## src/rtl/fetch_unit_if.sv

```systemverilog
`default_nettype none
// ============================================================================
// Module      : fetch_unit_if
// Description : Memory, decode and control bundle for the instruction fetch
//               stage.
// Revision    : 1.0 - initial release
// ============================================================================
interface fetch_unit_if #(
    parameter int ADDR_W = 8,
    parameter int DATA_W = 64
);
    logic              mem_req;
    logic [ADDR_W-1:0] mem_addr;
    logic              mem_gnt;
    logic              mem_rvalid;
    logic [DATA_W-1:0] mem_rdata;
    logic              inst_valid;
    logic              inst_ready;
    logic [DATA_W-1:0] inst_data;
    logic [ADDR_W-1:0] inst_pc;
    logic              redirect;
    logic [ADDR_W-1:0] redirect_pc;
    logic              stall;
    logic              idle;

    modport master (
        output mem_req, mem_addr, inst_valid, inst_data, inst_pc, idle,
        input  mem_gnt, mem_rvalid, mem_rdata, inst_ready, redirect, redirect_pc, stall
    );

    modport slave (
        input  mem_req, mem_addr, inst_valid, inst_data, inst_pc, idle,
        output mem_gnt, mem_rvalid, mem_rdata, inst_ready, redirect, redirect_pc, stall
    );
endinterface
`default_nettype wire

```

## src/rtl/fetch_unit.sv

```systemverilog
`default_nettype none
// ============================================================================
// Module      : fetch_unit
// Description : Instruction fetch stage with single outstanding read and an
//               in-order instruction FIFO; redirect flushes and restarts.
// Revision    : 1.0 - initial release
// ============================================================================
module fetch_unit #(
    parameter int              ADDR_W   = 8,
    parameter int              DATA_W   = 64,
    parameter int              DEPTH    = 4,
    parameter logic [ADDR_W-1:0] RESET_PC = '0
) (
    input  wire logic   clk,
    input  wire logic   rst,
    fetch_unit_if.master bus
);
    localparam int                 c_PTR_W = $clog2(DEPTH);
    localparam int                 c_CNT_W = c_PTR_W + 1;
    localparam logic [c_CNT_W-1:0] c_DEPTH = c_CNT_W'(DEPTH);

    typedef enum logic [1:0] {
        S_REQ  = 2'd0,
        S_WAIT = 2'd1,
        S_DROP = 2'd2
    } state_t;

    state_t              r_state;
    logic [ADDR_W-1:0]   r_fetch_pc;
    logic [ADDR_W-1:0]   r_req_pc;
    logic [DATA_W-1:0]   r_fifo_data [DEPTH];
    logic [ADDR_W-1:0]   r_fifo_pc   [DEPTH];
    logic [c_PTR_W-1:0]  r_rd_ptr;
    logic [c_PTR_W-1:0]  r_wr_ptr;
    logic [c_CNT_W-1:0]  r_count;

    logic w_req;
    logic w_issue;
    logic w_valid;
    logic w_pop;
    logic w_push;

    // The slot check at issue time guarantees room for the response.
    assign w_req   = !rst && (r_state == S_REQ) && (r_count < c_DEPTH) && !bus.stall;
    assign w_issue = w_req && bus.mem_gnt;
    assign w_valid = (r_count != '0);
    assign w_pop   = w_valid && bus.inst_ready;
    assign w_push  = (r_state == S_WAIT) && bus.mem_rvalid && !bus.redirect;

    assign bus.mem_req    = w_req;
    assign bus.mem_addr   = r_fetch_pc;
    assign bus.inst_valid = w_valid;
    assign bus.inst_data  = w_valid ? r_fifo_data[r_rd_ptr] : '0;
    assign bus.inst_pc    = w_valid ? r_fifo_pc[r_rd_ptr]   : '0;
    assign bus.idle       = (r_state == S_REQ) && (r_count == '0);

    always_ff @(posedge clk) begin
        if (rst) begin
            r_state    <= S_REQ;
            r_fetch_pc <= RESET_PC;
            r_req_pc   <= '0;
            r_rd_ptr   <= '0;
            r_wr_ptr   <= '0;
            r_count    <= '0;
        end else if (bus.redirect) begin
            r_fetch_pc <= bus.redirect_pc;
            r_rd_ptr   <= '0;
            r_wr_ptr   <= '0;
            r_count    <= '0;
            // An outstanding read must still be retired, but its data is stale.
            case (r_state)
                S_REQ:   r_state <= w_issue ? S_DROP : S_REQ;
                default: r_state <= bus.mem_rvalid ? S_REQ : S_DROP;
            endcase
        end else begin
            case (r_state)
                S_REQ: begin
                    if (w_issue) begin
                        r_req_pc   <= r_fetch_pc;
                        r_fetch_pc <= r_fetch_pc + ADDR_W'(1);
                        r_state    <= S_WAIT;
                    end
                end
                S_WAIT, S_DROP: begin
                    if (bus.mem_rvalid) begin
                        r_state <= S_REQ;
                    end
                end
                default: r_state <= S_REQ;
            endcase

            if (w_push) begin
                r_fifo_data[r_wr_ptr] <= bus.mem_rdata;
                r_fifo_pc[r_wr_ptr]   <= r_req_pc;
                r_wr_ptr              <= r_wr_ptr + c_PTR_W'(1);
            end
            if (w_pop) begin
                r_rd_ptr <= r_rd_ptr + c_PTR_W'(1);
            end
            if (w_push && !w_pop) begin
                r_count <= r_count + c_CNT_W'(1);
            end else if (w_pop && !w_push) begin
                r_count <= r_count - c_CNT_W'(1);
            end
        end
    end
endmodule
`default_nettype wire

```

## src/flat_wrapper.sv

```systemverilog
// flat-port wrapper written by rule: the top's interface ports become plain ports
module fetch_unit_flat 
#(
    parameter int              ADDR_W   = 8,
    parameter int              DATA_W   = 64,
    parameter int              DEPTH    = 4,
    parameter logic [ADDR_W-1:0] RESET_PC = '0
)
  (clk, rst, bus_mem_req, bus_mem_addr, bus_inst_valid, bus_inst_data, bus_inst_pc, bus_idle, bus_mem_gnt, bus_mem_rvalid, bus_mem_rdata, bus_inst_ready, bus_redirect, bus_redirect_pc, bus_stall);
  fetch_unit_if #(.ADDR_W(ADDR_W), .DATA_W(DATA_W)) bus_i ();
  input  wire logic clk;
  input  wire logic rst;
  output wire logic [$bits(bus_i.mem_req)-1:0] bus_mem_req;
  output wire logic [$bits(bus_i.mem_addr)-1:0] bus_mem_addr;
  output wire logic [$bits(bus_i.inst_valid)-1:0] bus_inst_valid;
  output wire logic [$bits(bus_i.inst_data)-1:0] bus_inst_data;
  output wire logic [$bits(bus_i.inst_pc)-1:0] bus_inst_pc;
  output wire logic [$bits(bus_i.idle)-1:0] bus_idle;
  input wire logic [$bits(bus_i.mem_gnt)-1:0] bus_mem_gnt;
  input wire logic [$bits(bus_i.mem_rvalid)-1:0] bus_mem_rvalid;
  input wire logic [$bits(bus_i.mem_rdata)-1:0] bus_mem_rdata;
  input wire logic [$bits(bus_i.inst_ready)-1:0] bus_inst_ready;
  input wire logic [$bits(bus_i.redirect)-1:0] bus_redirect;
  input wire logic [$bits(bus_i.redirect_pc)-1:0] bus_redirect_pc;
  input wire logic [$bits(bus_i.stall)-1:0] bus_stall;
  assign bus_mem_req = bus_i.mem_req;
  assign bus_mem_addr = bus_i.mem_addr;
  assign bus_inst_valid = bus_i.inst_valid;
  assign bus_inst_data = bus_i.inst_data;
  assign bus_inst_pc = bus_i.inst_pc;
  assign bus_idle = bus_i.idle;
  assign bus_i.mem_gnt = bus_mem_gnt;
  assign bus_i.mem_rvalid = bus_mem_rvalid;
  assign bus_i.mem_rdata = bus_mem_rdata;
  assign bus_i.inst_ready = bus_inst_ready;
  assign bus_i.redirect = bus_redirect;
  assign bus_i.redirect_pc = bus_redirect_pc;
  assign bus_i.stall = bus_stall;
  fetch_unit #(.ADDR_W(ADDR_W), .DATA_W(DATA_W), .DEPTH(DEPTH), .RESET_PC(RESET_PC)) u_core (.clk(clk), .rst(rst), .bus(bus_i));
endmodule
```

## config.mk

```make
export PLATFORM = ihp-sg13g2
export DESIGN_NAME = fetch_unit_flat
export DESIGN_NICKNAME = d
export VERILOG_FILES = /design/src/rtl/fetch_unit_if.sv /design/src/rtl/fetch_unit.sv /design/src/flat_wrapper.sv
export SDC_FILE = /design/constraint.sdc
export NUM_CORES = 1
export LEC_CHECK = 0
export BUFFER_PORTS_ARGS = -buffer_cell sg13g2_buf_2
export CAP_MARGIN = 25
export CORE_MARGIN = 20
export CORE_UTILIZATION = 23
export DETAILED_ROUTE_END_ITERATION = 7
export GPL_TIMING_DRIVEN = 0
export HOLD_SLACK_MARGIN = 0.03
export PLACE_DENSITY = 0.52
export SETUP_SLACK_MARGIN = 0.1
export SYNTH_ARGS = -nofsm -noshare
export SYNTH_HDL_FRONTEND = slang
export SYNTH_SLANG_ARGS = --single-unit
```

## constraint.sdc

```tcl
create_clock -name clk -period 1.1 [get_ports clk]
set_input_delay 0.165 -clock clk [delete_from_list [all_inputs] [get_ports clk]]
set_output_delay 0.165 -clock clk [all_outputs]
set_load 0.02 [all_outputs]
```

==> flow_summary.yaml, run 1 <==
run_status:
  outcome: "finished, violations left"
  violations: "negative setup slack"
floorplan:
  dieArea_sq_um: 144000
  fp.dieW_um: 379
  start_util: 0.232
  tap_cells: 0
  rows: 89
  coreArea_sq_um: 114000
  chipHeight_um: 379
  io_pins: 162
pwr:
  ir_drop_v: 0.0154
  leakagePower_nw: 5070
  power.density_nw_per_um2: 676
  power_mw: 26.9
layout:
  fin_util: 0.349
  syn_to_final_growth_pct: 50.5
  diodes: 0
  drive_above_1_share: 0.288
  fin_area_sq_um: 39800
  final_nets: 1730
critical_path:
  slowest_stage: "dfrbpq_1"
  critPathLaunchType: "register"
  path_class: "register to output port"
  crit_chain: "buf_8 > or3_1 > buf_2 > buf_8 > buf_2 > buf_16 > buf_16 > buf_16 > and2_2 > buf_8"
  rrSetupSlack_ps: -320
  cp.arrival_ps: 1340
  end_kind: "output port"
  critPathMaxFanout: 8
  crit_required_ps: 940
  slowest_delay_ps: 180
sta:
  period_share: 1.37
  maxSlewHeadroom: 0.894
  clock-skew-final_ps: 7.75
  rsz0062_at_grt: "yes"
  tightest_slew_ps: 265
  min_period_ps: 1500
  slew_viol_final: 0
  hold_viol_final: 0
  max_freq_mhz: 666
  timing.final.ws_setup_ps: -402
  setup_violations: 382
  drv_fanout: 0
yosys:
  synth.top_cell.area_share: 0.583
  ys_ff_latch: 315
  syn_area_sq_um: 26500
  yosysUniqueCellTypes: 34
  synth_top_area_cell: "dfrbpq_1"
  syn_area_per_cell_sq_um: 27.9
  synthTopCellsByArea: "dfrbpq_1 (58%), mux2_1 (20%), mux4_1 (10%)"
  syn_inst: 950
  synth-warning-count: 1
  yosysSeqAreaShare: 0.583
drt:
  vias: 9033
  routed_wl_um: 58000
  drc: 0
  drtPass1Iterations: 4
  via_per_inst: 5.47
  routedWlPerCell_um: 35.1
  ant_nets: 0
  initialDrtViolationCount: 264
clock_tree:
  clock_sinks: 315
  clockBufferDepth: 3
  cts_max_level: 3
  root_buffer: "buf_16"
  clkLatencyLatePin_ps: 280
  clk_pin_slew_ps: 30
  cts_buffers: 49
  cts_tree: "done"
global_routing:
  antenna_found_initial: 0
  grt_pass1_wl_um: 83300
  grt_max_degree: 9
  grt_pass1_vias: 10200
  grt_overflow_total: 0
  gr-usage-all-layers: 0.0521
flow_run:
  max-cap-violations: 0
placed_design:
  io_buffers: 159
  place_area_sq_um: 30900
  gp_congestion: 0.485
  dp_hpwl_um: 42400
min_path:
  hold_class: "input port to register"
-- routing by layer --
| metal | wire, um | vias up | track usage |
|---|---|---|---|
| Metal4 | 61 | 0 | 0 |
| Metal2 | 31500 | 4113 | 0.125 |
| Metal3 | 26400 | 21 | 0.0868 |
| Metal5 | 0 | - | 0 |
| Metal1 | - | 4899 | - |
-- power by group --
| part | total, mW | switching [mW] | internal [mW] |
|---|---|---|---|
| Combinational | 0.872 | 0.392 | 0.479 |
| Sequential | 15.9 | 0.0851 | 15.8 |
| Clock | 10.2 | 3.54 | 6.61 |
-- placed cells by master, fill, tap and decap left out, types with 2 or more instances in the layout --
cell type      Yosys  layout
nand3b_1           3       3
nand4_1            2       2
nand3_1            2       2
buf_2             13     124
o21ai_1           11      11
tiehi              1     315
nand2b_1          12      12
mux2_1           288     288
dfrbpq_1         315     314
nor2b_1            2       2
mux4_1            72      72
nand2_2            1       9
or4_1              2       2
nand2_1           12       4
or3_1              2       2
nor2_1            12       8
buf_4              6      10
a21oi_1           11       8
a21oi_2            8      11
nor4_2             3      11
inv_1             13      13
or2_1              3       3
a221oi_1           3       3
a21o_1             2       2
nor3_2             0       5
xor2_1             2       2
and2_2             0      36
buf_16             0     172
buf_8             31      92
and2_1            72      36
nor2_2             0       4
buf_1             22      32
xnor2_1            7       7
dlygate4sd3_1      0      28
-- flip-flops by register name (all words and copies together), names as in the netlist, named ones only --
signal and flops:
u_core.r_count 3, u_core.bus.mem_addr 8, u_core.r_req_pc 8, u_core.r_fifo_data 256, u_core.r_wr_ptr 2, u_core.r_rd_ptr 2, u_core.r_fifo_pc 32, u_core.r_state 2
-- synthesized netlist by cell type --
cell / instances
dfrbpq_1: 315
mux2_1: 288
and2_1: 72
mux4_1: 72
buf_8: 31
buf_1: 22
buf_2: 13
inv_1: 13
nand2_1: 12
nand2b_1: 12
nor2_1: 12
a21oi_1: 11
o21ai_1: 11
a21oi_2: 8
nor4_1: 8
xnor2_1: 7
buf_4: 6
nor3_1: 6
a221oi_1: 3
nand3b_1: 3
nor4_2: 3
or2_1: 3
a21o_1: 2
nand3_1: 2
nand4_1: 2
nor2b_1: 2
or3_1: 2
or4_1: 2
xor2_1: 2
a22oi_1: 1
and3_1: 1
and4_1: 1
nand2_2: 1
tiehi: 1
-- path summary, 6_finish.rpt --
| check | cells past startpoint | to | startpoint |
|---|---|---|---|
| min reg2reg | 1 | u_core.r_fifo_data[3][34] | u_core.r_fifo_data[3][34] |
| max reg2reg | 11 | u_core.r_fifo_data[1][55] | u_core.r_state[0] |
| min | 3 | u_core.bus.mem_addr[2] | bus_redirect_pc[2] |
| max | 10 | bus_inst_pc[4] | u_core.r_count[1] |
-- metrics by stage --
| stage | instances | hold slack [ps] | setup TNS, ps | setup WS [ps] |
|---|---|---|---|---|
| after global routing | 1650 | 30.8 | -130390 | -533 |
| after CTS | 1598 | 30.6 | -89980 | -475 |
| after floorplan | 1264 | 275 | -5040 | -31.7 |
| after global placement | 1423 | 300 | -91780 | -498 |
| final | 1650 | 96.3 | -97970 | -402 |
| after detailed placement | 1486 | 310 | -364060 | -1330 |
-- area by class of cell --
| type | count | area (sq um) |
|---|---|---|
| multi-input cells | 549 | 10100 |
| repair buffers | 336 | 7390 |
| clock buffers | 50 | 2270 |
| plain buffers | 72 | 2270 |
| flip-flops and latches | 315 | 15400 |
| tie cells | 315 | 2290 |
| fillers | 6894 | 74200 |
| inverters | 13 | 70.8 |
-- what timing repair did --
item	in CTS	in global routing
setup buffers	43	43
gates resized for setup	361	152
hold buffers	19	9
hold endpoints to repair	26	9
endpoints found under the setup margin	382	390
pin swaps	11	28
-- critical path, delay by kind of cell (launching register included) --
family / cells / cell delay [ps]
buf+inv: 8 / 620
simple gates: 2 / 240
flops: 1 / 180
-- kinds of logic (layout without fill, tap and decap cells) --
family	count (synthesis)	in the layout	synth area share
other	1	315	0.000274
flip-flops	315	315	0.583
buffers and inverters	85	471	0.0441
AND/OR/NAND/NOR	144	144	0.0514
XOR/XNOR	9	9	0.00494
multiplexers	360	360	0.301
AO/OA/AOI/OAI	36	36	0.0149
(Power assumes the default switching activity.)
==> run 2: changes to the inputs <==
--- a/config.mk
+++ b/config.mk
@@ -17,3 +17,4 @@
 export SYNTH_ARGS = -nofsm -noshare
 export SYNTH_HDL_FRONTEND = slang
 export SYNTH_SLANG_ARGS = --single-unit
+export TNS_END_PERCENT = 5
==> constraint.sdc (replaced) <==
create_clock -name clk -period 1.1 [get_ports clk]
set_input_delay 0.055 -clock clk [delete_from_list [all_inputs] [get_ports clk]]
set_output_delay 0.055 -clock clk [all_outputs]
set_load 0.02 [all_outputs]
==> run 2 against run 1 <==
  * The run still ends with negative setup slack unresolved
  * Sequential power is essentially flat
  * Setup slack gained 110 ps
  * Critical path depth grew 3
  * Register-to-register slack gained 60 ps
  * Cell count shrank 0.61%
  * Die area is the same
  * Worst hold slack gained 12 ps
  * Clock power is essentially flat
  * Clock skew shrank 3.4 ps
  * Sequential share of layout area grew 2.3 points
  * Critical path type is now input port to register
  * Largest power group unchanged
  * Highest routed layer is now Metal5
==> flow_summary.yaml, run 2 (same netlist as run 1, synthesis figures left out) <==
clock_tree:
  clk_pin_slew_ps: 20
  cts_tree: "done"
  cts_max_level: 3
  clkLatencyLatePin_ps: 280
  clockBufferDepth: 3
  cts_buffers: 49
  clock_sinks: 315
  root_buffer: "buf_16"
floorplan:
  rows: 89
  tap_cells: 0
  dieArea_sq_um: 144000
  chipHeight_um: 379
  coreArea_sq_um: 114000
  io_pins: 162
  start_util: 0.232
  fp.dieW_um: 379
sta:
  hold_viol_final: 0
  period_share: 1.26
  timing.final.ws_setup_ps: -287
  max_freq_mhz: 721
  maxSlewHeadroom: 0.901
  min_period_ps: 1390
  slew_viol_final: 0
  clock-skew-final_ps: 4.35
  rsz0062_at_grt: "yes"
  tightest_slew_ps: 249
  drv_fanout: 0
  setup_violations: 374
  fin_tns_setup_ps: -69780
layout:
  syn_to_final_growth_pct: 42.2
  largest-register: "u_core.r_fifo_data"
  fillers: 7048
  final_nets: 1720
  largest_register_ffs: 256
  diodes: 0
  final_common_cell: "tiehi"
  reg_top3: "u_core.r_fifo_data x256, u_core.r_fifo_pc x32"
  most-common-layout-cells: "tiehi (315), dfrbpq_1 (313), mux2_1 (288), buf_2 (130), buf_8 (105)"
  drive_above_1_share: 0.244
global_routing:
  gr-usage-all-layers: 0.0520
  grt_overflow_total: 0
  grt_util_metal4: 0
  grt-busiest-layer: "Metal2"
  grt_use_metal2: 0.124
  grt_pass1_wl_um: 83400
  grt_max_degree: 9
  grt_pass1_vias: 10200
  grt_use_metal3: 0.0874
  antenna_found_initial: 0
critical_path:
  crit_chain: "buf_4 > buf_1 > or2_1 > buf_2 > buf_4 > buf_1 > nor4_2 > buf_8 > buf_16 > buf_8 > buf_16 > buf_16 > mux2_1"
  crit_required_ps: 1260
  slowest_delay_ps: 190
  cp.arrival_ps: 1550
  path_class: "input port to register"
  crit_top_cell: "buf_16"
  cp-startpoint: "rst"
  critPathLaunchType: "input port"
  worst-path-buf-inv: 10
  slowest_stage: "nor4_2"
  critPathMaxFanout: 8
  critPathTopFamily: "buffers and inverters"
  end_kind: "register"
  rr_startpoint: "u_core.r_state[0]"
drt:
  drc: 0
  drtPass1Iterations: 4
  routed_wl_um: 57200
  via_per_inst: 5.41
  initialDrtViolationCount: 238
  ant_nets: 0
  routedWlPerCell_um: 34.9
  vias: 8869
min_path:
  hold_start: "bus_redirect"
  hold_class: "input port to register"
placed_design:
  pre_cts_slack_ps: -1360
  gp_congestion: 0.500
  dp_hpwl_um: 42000
  io_buffers: 159
pwr:
  switchingPower_mw: 4.03
  p_clk_frac: 0.376
  ir_drop_v: 0.00736
  internal-power_mw: 23.0
  power_mw: 27.0
  leakagePower_nw: 5130
  p_comb_frac: 0.035
  power.density_nw_per_um2: 718
  seqPwrFrac: 0.589
  sw_frac_of_total: 0.149
run_status:
  outcome: "finished, violations left"
  violations: "negative setup slack"
flow_run:
  max-cap-violations: 0
-- run 2: cell count changes in the layout (fill, tap and decap cells not counted), sizes merged --
cell | before | now
buf | 430 | 372
dlygate4sd3 | 28 | 76
-- run 2: timing repair --
item                                    in CTS  in global routing
endpoints found under the hold margin      269                  0
pin swaps                                   12                 10
hold buffers                                76                  0
endpoints found under the setup margin     378                383
gates resized for setup                    326                 45
setup buffers                               13                 15
-- run 2: per-layer routing --
layer   wire length, um  vias up
Metal1                -     4882
Metal4              208        2
Metal5                2        -
Metal3            26100       47
Metal2            30800     3938
-- run 2: tightest hold or removal path, cell delays in order --
cell and delay, ps:
buf_2 80, buf_1 110, a21oi_1 80, nor2_1 30
-- run 2: stage by stage --
| step | std cells | hold slack [ps] | utilization | instance area [sq um] |
|---|---|---|---|---|
| floorplan | 1264 | 165 | - | 28800 |
| global placement | 1423 | 237 | 0.266 | 30300 |
| CTS | 1625 | 39.1 | 0.324 | 37000 |
| global route | 1640 | 62.3 | 0.330 | 37600 |
| detailed placement | 1486 | 199 | 0.270 | 30700 |
| finish | 1640 | 108 | 0.330 | 37600 |
-- run 2: final timing paths --
kind | end | slack [ps] | depth (start not counted)
worst max-delay path | u_core.r_fifo_data[0][43] | -290 | 13
worst min-delay path | u_core.r_state[1] | 110 | 4
worst max register to register | u_core.r_fifo_data[0][43] | -260 | 11
worst min register to register | u_core.r_fifo_data[0][15] | 310 | 1
-- run 2: cell type report --
class | count | area, sq um | share of cell area
Tie cell | 315 | 2290 | 0.0608
Sequential cell | 315 | 15400 | 0.410
Timing Repair Buffer | 326 | 5800 | 0.154
Clock buffer | 50 | 2270 | 0.0603
Inverter | 13 | 70.8 | 0.00188
Buffer | 72 | 1780 | 0.0473
Multi-Input combinational cell | 549 | 9990 | 0.265
-- run 2: power by group through the flow --
| stage | sequential (mW) | combinational (mW) | clock [mW] |
|---|---|---|---|
| finish | 15.9 | 0.936 | 10.2 |
| global route | 15.9 | 1.03 | 10.8 |
| CTS | 15.9 | 0.920 | 10.4 |
| detailed placement | 16.0 | 0.717 | 0 |
| global placement | 16.0 | 0.703 | 0 |
| floorplan | 16.0 | 0.470 | 0 |
